<file path="config.mk">
export PLATFORM = ihp-sg13g2
export DESIGN_NAME = serial_add16
export DESIGN_NICKNAME = d
export VERILOG_FILES = /design/src/rtl/serial_add16_pkg.sv /design/src/rtl/gg.sv /design/src/rtl/serial_add16.sv
export SDC_FILE = /design/constraint.sdc
export NUM_CORES = 1
export LEC_CHECK = 0
export ABC_CLOCK_PERIOD_IN_PS = 3900
export CORE_UTILIZATION = 26
export DETAILED_ROUTE_END_ITERATION = 12
export DONT_BUFFER_PORTS = 1
export GPL_ROUTABILITY_DRIVEN = 0
export PLACE_DENSITY_LB_ADDON = 0.05
export REMOVE_ABC_BUFFERS = 1
export SLEW_MARGIN = 5
export SYNTH_ARGS = -nofsm -noshare
export SYNTH_HDL_FRONTEND = slang
export SYNTH_SLANG_ARGS = --single-unit
export TNS_END_PERCENT = 100
</file>
<file path="constraint.sdc">
create_clock -name clk -period 3.9 [get_ports clk]
set_clock_uncertainty 0.1 [all_clocks]
set_input_delay 0.975 -clock clk [delete_from_list [all_inputs] [get_ports clk]]
set_output_delay 0.975 -clock clk [all_outputs]
set_load 0.005 [all_outputs]
</file>
<file path="src/rtl/serial_add16_pkg.sv">
// Shared constants and FSM encoding for the nibble-serial 16-bit adder.
package serial_add16_pkg;

  localparam int unsigned NumNibbles = 4;
  localparam int unsigned NibbleW    = 4;
  localparam int unsigned DataW      = NumNibbles * NibbleW;
  localparam int unsigned IdxW       = 2;

  localparam logic [IdxW-1:0] LastIdx = IdxW'(NumNibbles - 1);

  typedef enum logic [1:0] {
    StIdle = 2'd0,
    StAdd  = 2'd1,
    StDone = 2'd2
  } state_e;

endpackage

</file>
<file path="src/rtl/gg.sv">
// 4-bit ripple-carry adder stage.
module gg (
  input  logic [3:0] a,
  input  logic [3:0] b,
  input  logic       Cin,
  output logic [3:0] s,
  output logic       Co
);

  // Ripple the carry bit by bit through four full adders.
  always_comb begin
    logic c;
    c = Cin;
    s = '0;
    for (int i = 0; i < 4; i++) begin
      s[i] = a[i] ^ b[i] ^ c;
      c    = (a[i] & b[i]) | (c & (a[i] ^ b[i]));
    end
    Co = c;
  end

endmodule

</file>
<file path="src/rtl/serial_add16.sv">
// Nibble-serial 16-bit adder: one 4-bit stage reused over four ADD cycles,
// valid/ready handshake on both sides, all outputs registered.
module serial_add16
  import serial_add16_pkg::*;
(
  input  logic             clk,
  input  logic             rst,
  input  logic             in_valid,
  output logic             in_ready,
  input  logic [DataW-1:0] a,
  input  logic [DataW-1:0] b,
  input  logic             cin,
  output logic             out_valid,
  input  logic             out_ready,
  output logic [DataW-1:0] sum,
  output logic             cout,
  output logic             ovf,
  output logic             busy
);

  state_e            state_q;
  logic [IdxW-1:0]   idx_q;
  logic [DataW-1:0]  a_q;
  logic [DataW-1:0]  b_q;
  logic              carry_q;
  logic              in_ready_q;
  logic              out_valid_q;
  logic              busy_q;
  logic [DataW-1:0]  sum_q;
  logic              cout_q;
  logic              ovf_q;

  logic [NibbleW-1:0] a_nib;
  logic [NibbleW-1:0] b_nib;
  logic [NibbleW-1:0] nib_s;
  logic               nib_co;
  logic               ovf_final;

  // Select the operand nibbles addressed by the current index.
  always_comb begin
    a_nib = a_q[NibbleW*idx_q +: NibbleW];
    b_nib = b_q[NibbleW*idx_q +: NibbleW];
  end

  gg u_stage (
    .a   (a_nib),
    .b   (b_nib),
    .Cin (carry_q),
    .s   (nib_s),
    .Co  (nib_co)
  );

  // Signed overflow judged on the top nibble's fresh result bit.
  assign ovf_final = (a_q[DataW-1] == b_q[DataW-1]) && (nib_s[NibbleW-1] != a_q[DataW-1]);

  // Control FSM with registered handshake and result outputs.
  always_ff @(posedge clk) begin
    if (rst) begin
      state_q     <= StIdle;
      idx_q       <= '0;
      a_q         <= '0;
      b_q         <= '0;
      carry_q     <= 1'b0;
      in_ready_q  <= 1'b1;
      out_valid_q <= 1'b0;
      busy_q      <= 1'b0;
      sum_q       <= '0;
      cout_q      <= 1'b0;
      ovf_q       <= 1'b0;
    end else begin
      case (state_q)
        StIdle: begin
          if (in_valid && in_ready_q) begin
            a_q        <= a;
            b_q        <= b;
            carry_q    <= cin;
            idx_q      <= '0;
            state_q    <= StAdd;
            in_ready_q <= 1'b0;
            busy_q     <= 1'b1;
          end
        end
        StAdd: begin
          sum_q[NibbleW*idx_q +: NibbleW] <= nib_s;
          carry_q <= nib_co;
          idx_q   <= idx_q + IdxW'(1);
          if (idx_q == LastIdx) begin
            state_q     <= StDone;
            out_valid_q <= 1'b1;
            cout_q      <= nib_co;
            ovf_q       <= ovf_final;
          end
        end
        StDone: begin
          if (out_ready) begin
            state_q     <= StIdle;
            out_valid_q <= 1'b0;
            in_ready_q  <= 1'b1;
            busy_q      <= 1'b0;
          end
        end
        default: begin
          // Unreachable encoding: recover to a clean idle.
          state_q     <= StIdle;
          idx_q       <= '0;
          out_valid_q <= 1'b0;
          in_ready_q  <= 1'b1;
          busy_q      <= 1'b0;
        end
      endcase
    end
  end

  assign in_ready  = in_ready_q;
  assign out_valid = out_valid_q;
  assign busy      = busy_q;
  assign sum       = sum_q;
  assign cout      = cout_q;
  assign ovf       = ovf_q;

endmodule

</file>
==> results list, run 1 <==
* Synthesis Warnings: 1
- Clock-pin transition on the worst setup and hold timing paths: about 30 ps
* Post-synthesis average cell area: 17.5 µm²
- Maximum resistive drop on vdd: 0.00540 V
* Critical Path Source Type: flop
- The flow ran to the end, but the final reports show violations.
- Worst min-delay path category: reg2reg
- After the first detailed-routing iteration, the DRC count stood at 51.
- The final route contains 1973 vias.
- Arrival time at the worst endpoint: between 2000 and 2500 ps
* GRT Residual Overflow: 0
- Startpoint of the lowest-slack register-to-register path: idx_q[0]
- Buffers placed on the I/O ports in this run total 0.
- The share of the Yosys chip area taken by registers is 0.547.
* Vias in the first global route: approximately 2200
- After synthesis, the netlist uses 24 different library cells.
- Buffers inserted during clock tree synthesis total 17.
- Entering global routing, the biggest net connects 58 pins.
- Gate count after technology mapping: 296
- The repair_antennas step left the layout with diodes totalling 0.
- Once detail routing completed, the nets flagged for antenna violations numbered 0.
* Pins over their fanout limit: 1
- Min-delay src: b_q[2]
- The first TritonRoute pass finished after 3 iterations.
- The later pin in the worst-skew pair is clocked with a latency of approximately 300 ps.
* Clock period minus worst slack: 2040 ps
* CTS Hold Bufs: 0
- The synthesized design contains 58 register bits.
- # Taps: 0
- Total die area: 0.0311 mm²
- Headroom to the max-slew limit came out at 0.789.
* Proportion of netlist area held by the largest area contributor: 0.547
* Area overhead of the layout relative to synthesis: 20.5%
- Setup crit start: idx_q[0]
- Setup violations remaining at the end of the flow were counted as 0.
- Clock tree from TritonCTS: done
- For this configuration, the core starts out at a cell density of 0.264.
- Vert. Die Dim: 176 µm
* Total number of clock tree sinks: 58
- Tcrit/Tclk final: 0.523
- By area the synthesized netlist is led by sg13g2_dfrbpq_1 55%, sg13g2_nand2_1 9.6%, sg13g2_a21oi_1 9.3%, sg13g2_mux4_1 5.9%, sg13g2_nor2_1 4.1%.
* Clock tree buffer depth: 2
- First-pass GRT wire length: about 16000 µm
* P per Cell Area: 287 mW/mm²
- The hold violation count in the final report is 0.
- In the final layout, the share of cells above drive strength 1 is 0.0514.
- DR WL/cell: between 20 and 30 µm
- After filler insertion, the fill cell instance count of the layout stands at 1317.
* Final hold slack: 190 ps
- The number of pins exceeding their max-slew limit in the final report was 0.
- For this run, design rule violations remaining after detail routing come to 0.
- Total negative setup slack: 0 ps
* Horizontal extent of the die: 176 µm
- For the worst setup path, the data required time is about 4000 ps.
- Most area-hungry cell type in the Yosys netlist: sg13g2_dfrbpq_1
- Site Rows: 37
- # Max-Cap Violations: 0
- Netlist Area Pre-Place: around 0.0052 mm²
* Final Net Count: 403
- RSZ-0062 raised after global routing: false
* Quantity of gates resized following cts: 0
- Buffers added to address setup during post-CTS repair amount to 0.
- Critical Path End Type: flop
- Detailed-placement wirelength estimate: 7770 µm
* Top achievable clock speed: 0.490 GHz
* WS Path Type: reg2reg
* Number of top-level design ports: between 50 and 60
* Transition at the pin with the smallest max-transition slack: 530 ps
- Number of levels in the clock H-tree: 4
- Highest net fanout along the worst path: 8
- Detailed Route WL: 10500 µm
- Violations in the final reports: max-fanout violations
- Leakage component of the power: 863 nW
- Area of the core region: 0.0197 mm²
- Post-detailed-route via-to-cell ratio: 5.33
- Antenna violations before repair: 0
- Clock tree root buffer cell: sg13g2_buf_8
- All-Layer GR Usage: 0.0487
## area by class of cell
class / count / area [µm²] / share of cell area
multi-input cells: 212 / 2090 / 0.334
flip-flops and latches: 58 / 2840 / 0.454
repair buffers: 12 / 87.1 / 0.0139
inverters: 7 / 38.1 / 0.00609
tie cells: 58 / 421 / 0.0672
clock buffers: 17 / 749 / 0.120
clock inverters: 6 / 32.7 / 0.00522
## logic make-up (layout without fill, tap and decap cells)
family,Yosys count,count (layout),share of synthesized area
AOI/OAI and AO/OA,60,60,0.107
xor gates and xnor gates,9,9,0.0251
buffers and inverters,25,42,0.0489
DFF,58,58,0.547
muxes,13,13,0.0761
other,1,58,0.00140
and+or+nand+nor,130,130,0.195
## power breakdown
group | total, mW | internal (mW) | switching, mW
Clock | 0.853 | 0.617 | 0.235
Sequential | 0.853 | 0.840 | 0.0136
Combinational | 0.0891 | 0.0381 | 0.0510
Total | 1.80 | 1.49 | 0.299
## metal layers
layer,vias up,wire length [µm],part of all wire,track usage
Metal1,1127,-,-,-
Metal3,4,5010,0.48,0.0830
Metal4,0,10,0.00095,0
Metal2,842,5490,0.52,0.115
Metal5,-,0,0,0
## metrics by stage
step           utilization  power, mW  instances  worst slack (ps)  instance area, µm²
2_1_floorplan            -      0.925        335              1770                5390
3_3_place_gp         0.279      0.952        347              1500                5480
3_5_place_dp         0.279      0.953        347              1490                5480
4_1_cts              0.318       1.82        370              1790                6260
5_1_grt              0.318       1.86        370              1610                6260
6_report             0.318       1.80        370              1860                6260
## cells in the mapped netlist
library cell and count:
sg13g2_nor3_1 6, sg13g2_dfrbpq_1 58, sg13g2_xnor2_1 8, sg13g2_buf_2 1, sg13g2_a21oi_1 53, sg13g2_o21ai_1 4
sg13g2_inv_1 7, sg13g2_buf_16 2, sg13g2_nand2_1 69, sg13g2_nor2_1 29, sg13g2_mux4_1 8, sg13g2_or2_1 3
sg13g2_buf_4 1, sg13g2_buf_1 14, sg13g2_nor3_2 1, sg13g2_mux2_1 5, sg13g2_tiehi 1, sg13g2_nand2b_1 3
sg13g2_xor2_1 1, sg13g2_a21oi_2 1, sg13g2_a22oi_1 2, sg13g2_and3_1 1, sg13g2_nand3_1 1, sg13g2_nor2b_1 17
## registers in the layout, indices dropped and copies added, names as in the netlist
register	flops
b_q	16
idx_q	2
ovf	1
state_q	2
sum	16
out_valid	1
a_q	16
busy	1
in_ready	1
cout	1
carry_q	1
## worst paths after layout
path                            endpoint  cells after the start  slack (ps)
worst min-delay path              b_q[2]                      2         190
worst min register to register    b_q[2]                      2         190
worst max-delay path                 ovf                      8        1860
worst max register to register       ovf                      8        1860
## layout by cell type, fill, tap and decap left out, drive strengths merged
master	count
nand2b	3
dfrbpq	58
or2	3
nor2b	17
xnor2	8
nand2	69
tiehi	58
xor2	1
nor3	7
inv	13
a22oi	2
o21ai	4
buf	29
and3	1
mux2	5
nand3	1
a21oi	54
nor2	29
mux4	8
## critical path, stage by stage, from the launching register on
cell	delay [ps]
sg13g2_dfrbpq_1	340
sg13g2_buf_1	310
sg13g2_mux4_1	330
sg13g2_a22oi_1	100
sg13g2_inv_1	50
sg13g2_o21ai_1	130
sg13g2_xnor2_1	250
sg13g2_mux2_1	220
sg13g2_a21oi_2	70
(Power assumes the default switching activity.)
==> run 2: changes to the inputs <==
Settings changed: ABC_AREA from default to 1, ABC_CLOCK_PERIOD_IN_PS 3900 to 1700.
Clock period 3.9 ns to 1.7 ns, I/O delays scaled along.
==> run 2 against run 1 <==
Effect of this change:
- the flow still finishes with violations (max-fanout violations)
- power grew to 2.8 times the previous value
- combinational power rose to 9.2 times the previous value
- synthesized cell count grew 13%
- sequential share of layout area decreased by 1.8 points
- maximum frequency rose by 32%
- count of clock-buffer cells in the layout unchanged
- die area fell by 1.1%
- worst hold slack lost 110 ps
- sequential power rose to 2.7 times the previous value
- worst setup slack worse by 1700 ps
- critical path type unchanged
==> results list, run 2 <==
- The fraction of final layout cells with drive strength greater than 1 was 0.0943 (+0.0429).
- The tap cell count is 0 (unchanged).
* Worst min-delay path category: in2reg
- The number of DRC violations after detailed-routing iteration 0 came to 132 (+160%).
- The share of the clock period used by the worst path was 0.911 (+0.388).
- Among all flip-flop cells after synthesis, the most frequent one is sg13g2_dfrbpq_1.
- The pin count of the biggest net entering global routing was 17 (-71%).
- The non-filler instance count after layout was 435 (+18%).
- Endpoint of the lowest-slack register-to-register path: sum[7]
- CP Capture Point: sum[7]
- The cell area after synthesis came to 0.00512 mm² (-1.4%).
* Critical Path Source Type: flop
* Number of top-level design ports: 58 (unchanged)
- CTS Hold Bufs: 0 (unchanged)
* Synthesized flop and latch total: 58 (unchanged)
* Number of vias after detailed routing: 2266 (+15%)
* TritonCTS buffer count: 17 (unchanged)
- Clock network latency to the later pin of the worst-skew pair: 300 ps (about the same)
- Cells taking the most area after synthesis: sg13g2_dfrbpq_1 55%, sg13g2_a21oi_1 10%, sg13g2_o21ai_1 10%, sg13g2_inv_1 5.6%, sg13g2_nand2_1 4.8%
- The number of cells produced by synthesis was 333 (+13%).
- The achievable clock frequency is 0.645 GHz (+32%).
* Critical Path End Type: flop
* Dominant cell by count in the synthesized netlist: sg13g2_a21oi_1
* Count of endpoints failing setup in the final report: 0 (unchanged)
* Startpoint of the lowest-slack register-to-register path: idx_q[0]
* Detailed-placement wirelength estimate: 8430 µm (+8.5%)
- Max-slew violation total from the final report: 0 (unchanged)
- The ratio of routed vias to standard cells is 5.21 (-2.3%).
- Synthesis Warnings: 1 (unchanged)
- Total die area: 0.0307 mm² (-1.1%)
- In the layout the commonest cells are 59 x sg13g2_inv_1, 59 x sg13g2_a21oi_1, 58 x sg13g2_o21ai_1, 58 x sg13g2_tiehi, 57 x sg13g2_dfrbpq_1.
- Relative to the synthesized area, the layout overhead comes to 27.3%.
- TritonCTS built the clock tree.
- Clock-pin transition on the worst setup and hold timing paths: 30 ps (about the same)
- Counting instances in the post-synthesis netlist gives the leading cell types as 59 x sg13g2_a21oi_1, 58 x sg13g2_dfrbpq_1, 58 x sg13g2_o21ai_1, 53 x sg13g2_inv_1, 34 x sg13g2_nand2_1.
- Number of detailed-route iterations in the first pass: 4 (+1)
- Hold violation count in the final report: 0 (unchanged)
- P per Cell Area: 778 mW/mm² (+170%)
- The proportion of synthesized chip area in sequential cells came to 0.555 (+0.00776).
- GRT Residual Overflow: 0 (unchanged)
- Worst setup slack for register-to-register paths: 150 ps (-1710 ps)
* Vert. Die Dim: 175 µm (-0.56%)
- Antenna violations before repair: 0 (unchanged)
- Routed wl Metal3: 5270 µm (+5.3%)
- Metal2 wire length: 5120 µm (-6.7%)
- Req. time, crit path: 1760 ps (-2210 ps)
- Number of levels in the clock H-tree: 4 (unchanged)
* Post-Place Worst Slack: 108 ps (-1380 ps)
- Number of fill cells in the layout: 1255 (-4.7%)
- Vias in the first global route: 2468 (+12%)
- Horizontal extent of the die: 175 µm (-0.56%)
- The worst-margin pin slew came to 374 ps (-156 ps).
- Detailed Route WL: 10400 µm (-0.67%)
* Post-synthesis average cell area: 15.4 µm² (-12%)
- Number of cells in the design after placement: 410 (+18%)
- The proportion of netlist area held by the largest area contributor was 0.555 (+0.00776).
* Maximum resistive drop on vdd: 0.00619 V (+15%)
* PortBufs: 0 (unchanged)
* Starting density of the core: 0.269 (+0.00538)
* Depth of the most critical reg-to-reg path: 9 (+1)
* Routed Metal4 length: 42 µm (+320%)
- The area of the core region is 0.0190 mm² (-3.4%).
- Run status: finished, violations left
- Site Rows: 36 (-2.7%)
- The post-route total power was 5.07 mW (+180%).
- RSZ-0062 raised after global routing: false
- The critical path starts at idx_q[0].
* Highest net fanout along the worst path: 8 (unchanged)
- Arrival time at the worst endpoint: 1610 ps (-500 ps)
* Most area-hungry cell type in the Yosys netlist: sg13g2_dfrbpq_1
- # Max-Cap Violations: 0 (unchanged)
- Slew Limit Headroom: 0.851 (+0.0621)
- By startpoint and endpoint, the worst setup path is classified as reg2reg.
* Clock tree buffer depth: 2 (unchanged)
- Final worst setup slack: 151 ps (-1710 ps)
- DR WL/cell: 24.0 µm (-16%)
- The root buffer cell chosen for the clock tree is sg13g2_buf_8.
* First-pass GRT wire length: 16200 µm (+1.6%)
* Total number of clock tree sinks: 58 (unchanged)
* Final hold slack: 79.2 ps (-110 ps)
- Remaining number of nets flagged by the antenna check after routing: 0 (unchanged)
- The number of remaining DRC errors came to 0 (unchanged).
* Leakage component of the power: 810 nW (-6.1%)
- The checks that failed: max-fanout violations.
* Unique cell type count in the Yosys netlist: 22 (-8.3%)
* Final Net Count: 468 (+16%)
- The minimum period implied by the final worst setup slack is 1550 ps (-491 ps).
- The overall fraction of global-route tracks in use was 0.0488 (+0.000179).
- Pins over their fanout limit: 1 (unchanged)
- Final antenna diode count: 0 (unchanged)
-- run 2: changes by cell type after synthesis, moves of 6 or more --
cell and delta:
sg13g2_nand3_1 +10, sg13g2_nand2_1 -35, sg13g2_a21oi_1 +6, sg13g2_mux4_1 -8, sg13g2_nor2b_1 -13, sg13g2_inv_1 +46
sg13g2_nor2_1 -13, sg13g2_o21ai_1 +54
-- run 2: how the worst min path moves through the flow --
stage	start	cells past startpoint	slack [ps]	to
detailed placement	a_q[6]	2	190	a_q[6]
CTS	rst	1	70	busy
floorplan	a_q[12]	2	170	a_q[12]
global route	rst	1	30	state_q[0]
finish	rst	1	80	busy
global placement	a_q[6]	2	180	a_q[6]
-- run 2: cell type report --
class                           instances  area, µm²  share of cell area
Sequential cell                        58       2840               0.436
Multi-Input combinational cell        205       1830               0.281
Clock buffer                           17        749               0.115
Tie cell                               58        421              0.0646
Timing Repair Buffer                   37        347              0.0532
Inverter                               54        296              0.0454
Clock inverter                          6       32.7             0.00501
-- run 2: cells by family (layout without fill, tap and decap cells) --
kind of cell | after synthesis | in the layout | share of synthesized area
flip-flops | 58 | 58 | 0.555
buffers and inverters | 69 | 114 | 0.0864
AO/OA/AOI/OAI | 124 | 124 | 0.223
AND/OR/NAND/NOR | 76 | 76 | 0.120
other | 1 | 58 | 0.00142
XOR/XNOR | 5 | 5 | 0.0142
-- run 2: what timing repair did --
action / 4_1_cts / 5_1_grt
setup endpoints to repair: 0 / 10
resized for setup: 0 / 1
setup buffers: 0 / 2
-- run 2: metal layers --
layer,share of wire,vias to the layer above,track usage
Metal3,0.51,6,0.0883
Metal1,-,1284,-
Metal2,0.49,976,0.109
Metal5,0,-,0
Metal4,0.0040,0,0
-- run 2: stage by stage --
step	TNS (ps)	utilization	cell area [µm²]
6_report	0	0.343	6520
5_1_grt	0	0.343	6520
4_1_cts	0	0.342	6500
3_5_place_dp	0	0.301	5720
3_3_place_gp	0	0.301	5720
2_1_floorplan	-15960	-	5390
-- run 2: critical path, stage by stage (launching register included) --
cell and delay, ps:
sg13g2_dfrbpq_1 240, sg13g2_nand2_1 90, sg13g2_buf_1 110, sg13g2_inv_1 90, sg13g2_a221oi_1 240, sg13g2_xor2_1 200, sg13g2_buf_1 110, sg13g2_nand2_2 70
sg13g2_nand2_1 90, sg13g2_a21oi_1 80
-- run 2: power breakdown --
group          internal [mW]  total, mW  switching, mW
logic                  0.316      0.819          0.503
registers               2.21       2.32          0.111
clock network           1.42       1.94          0.523
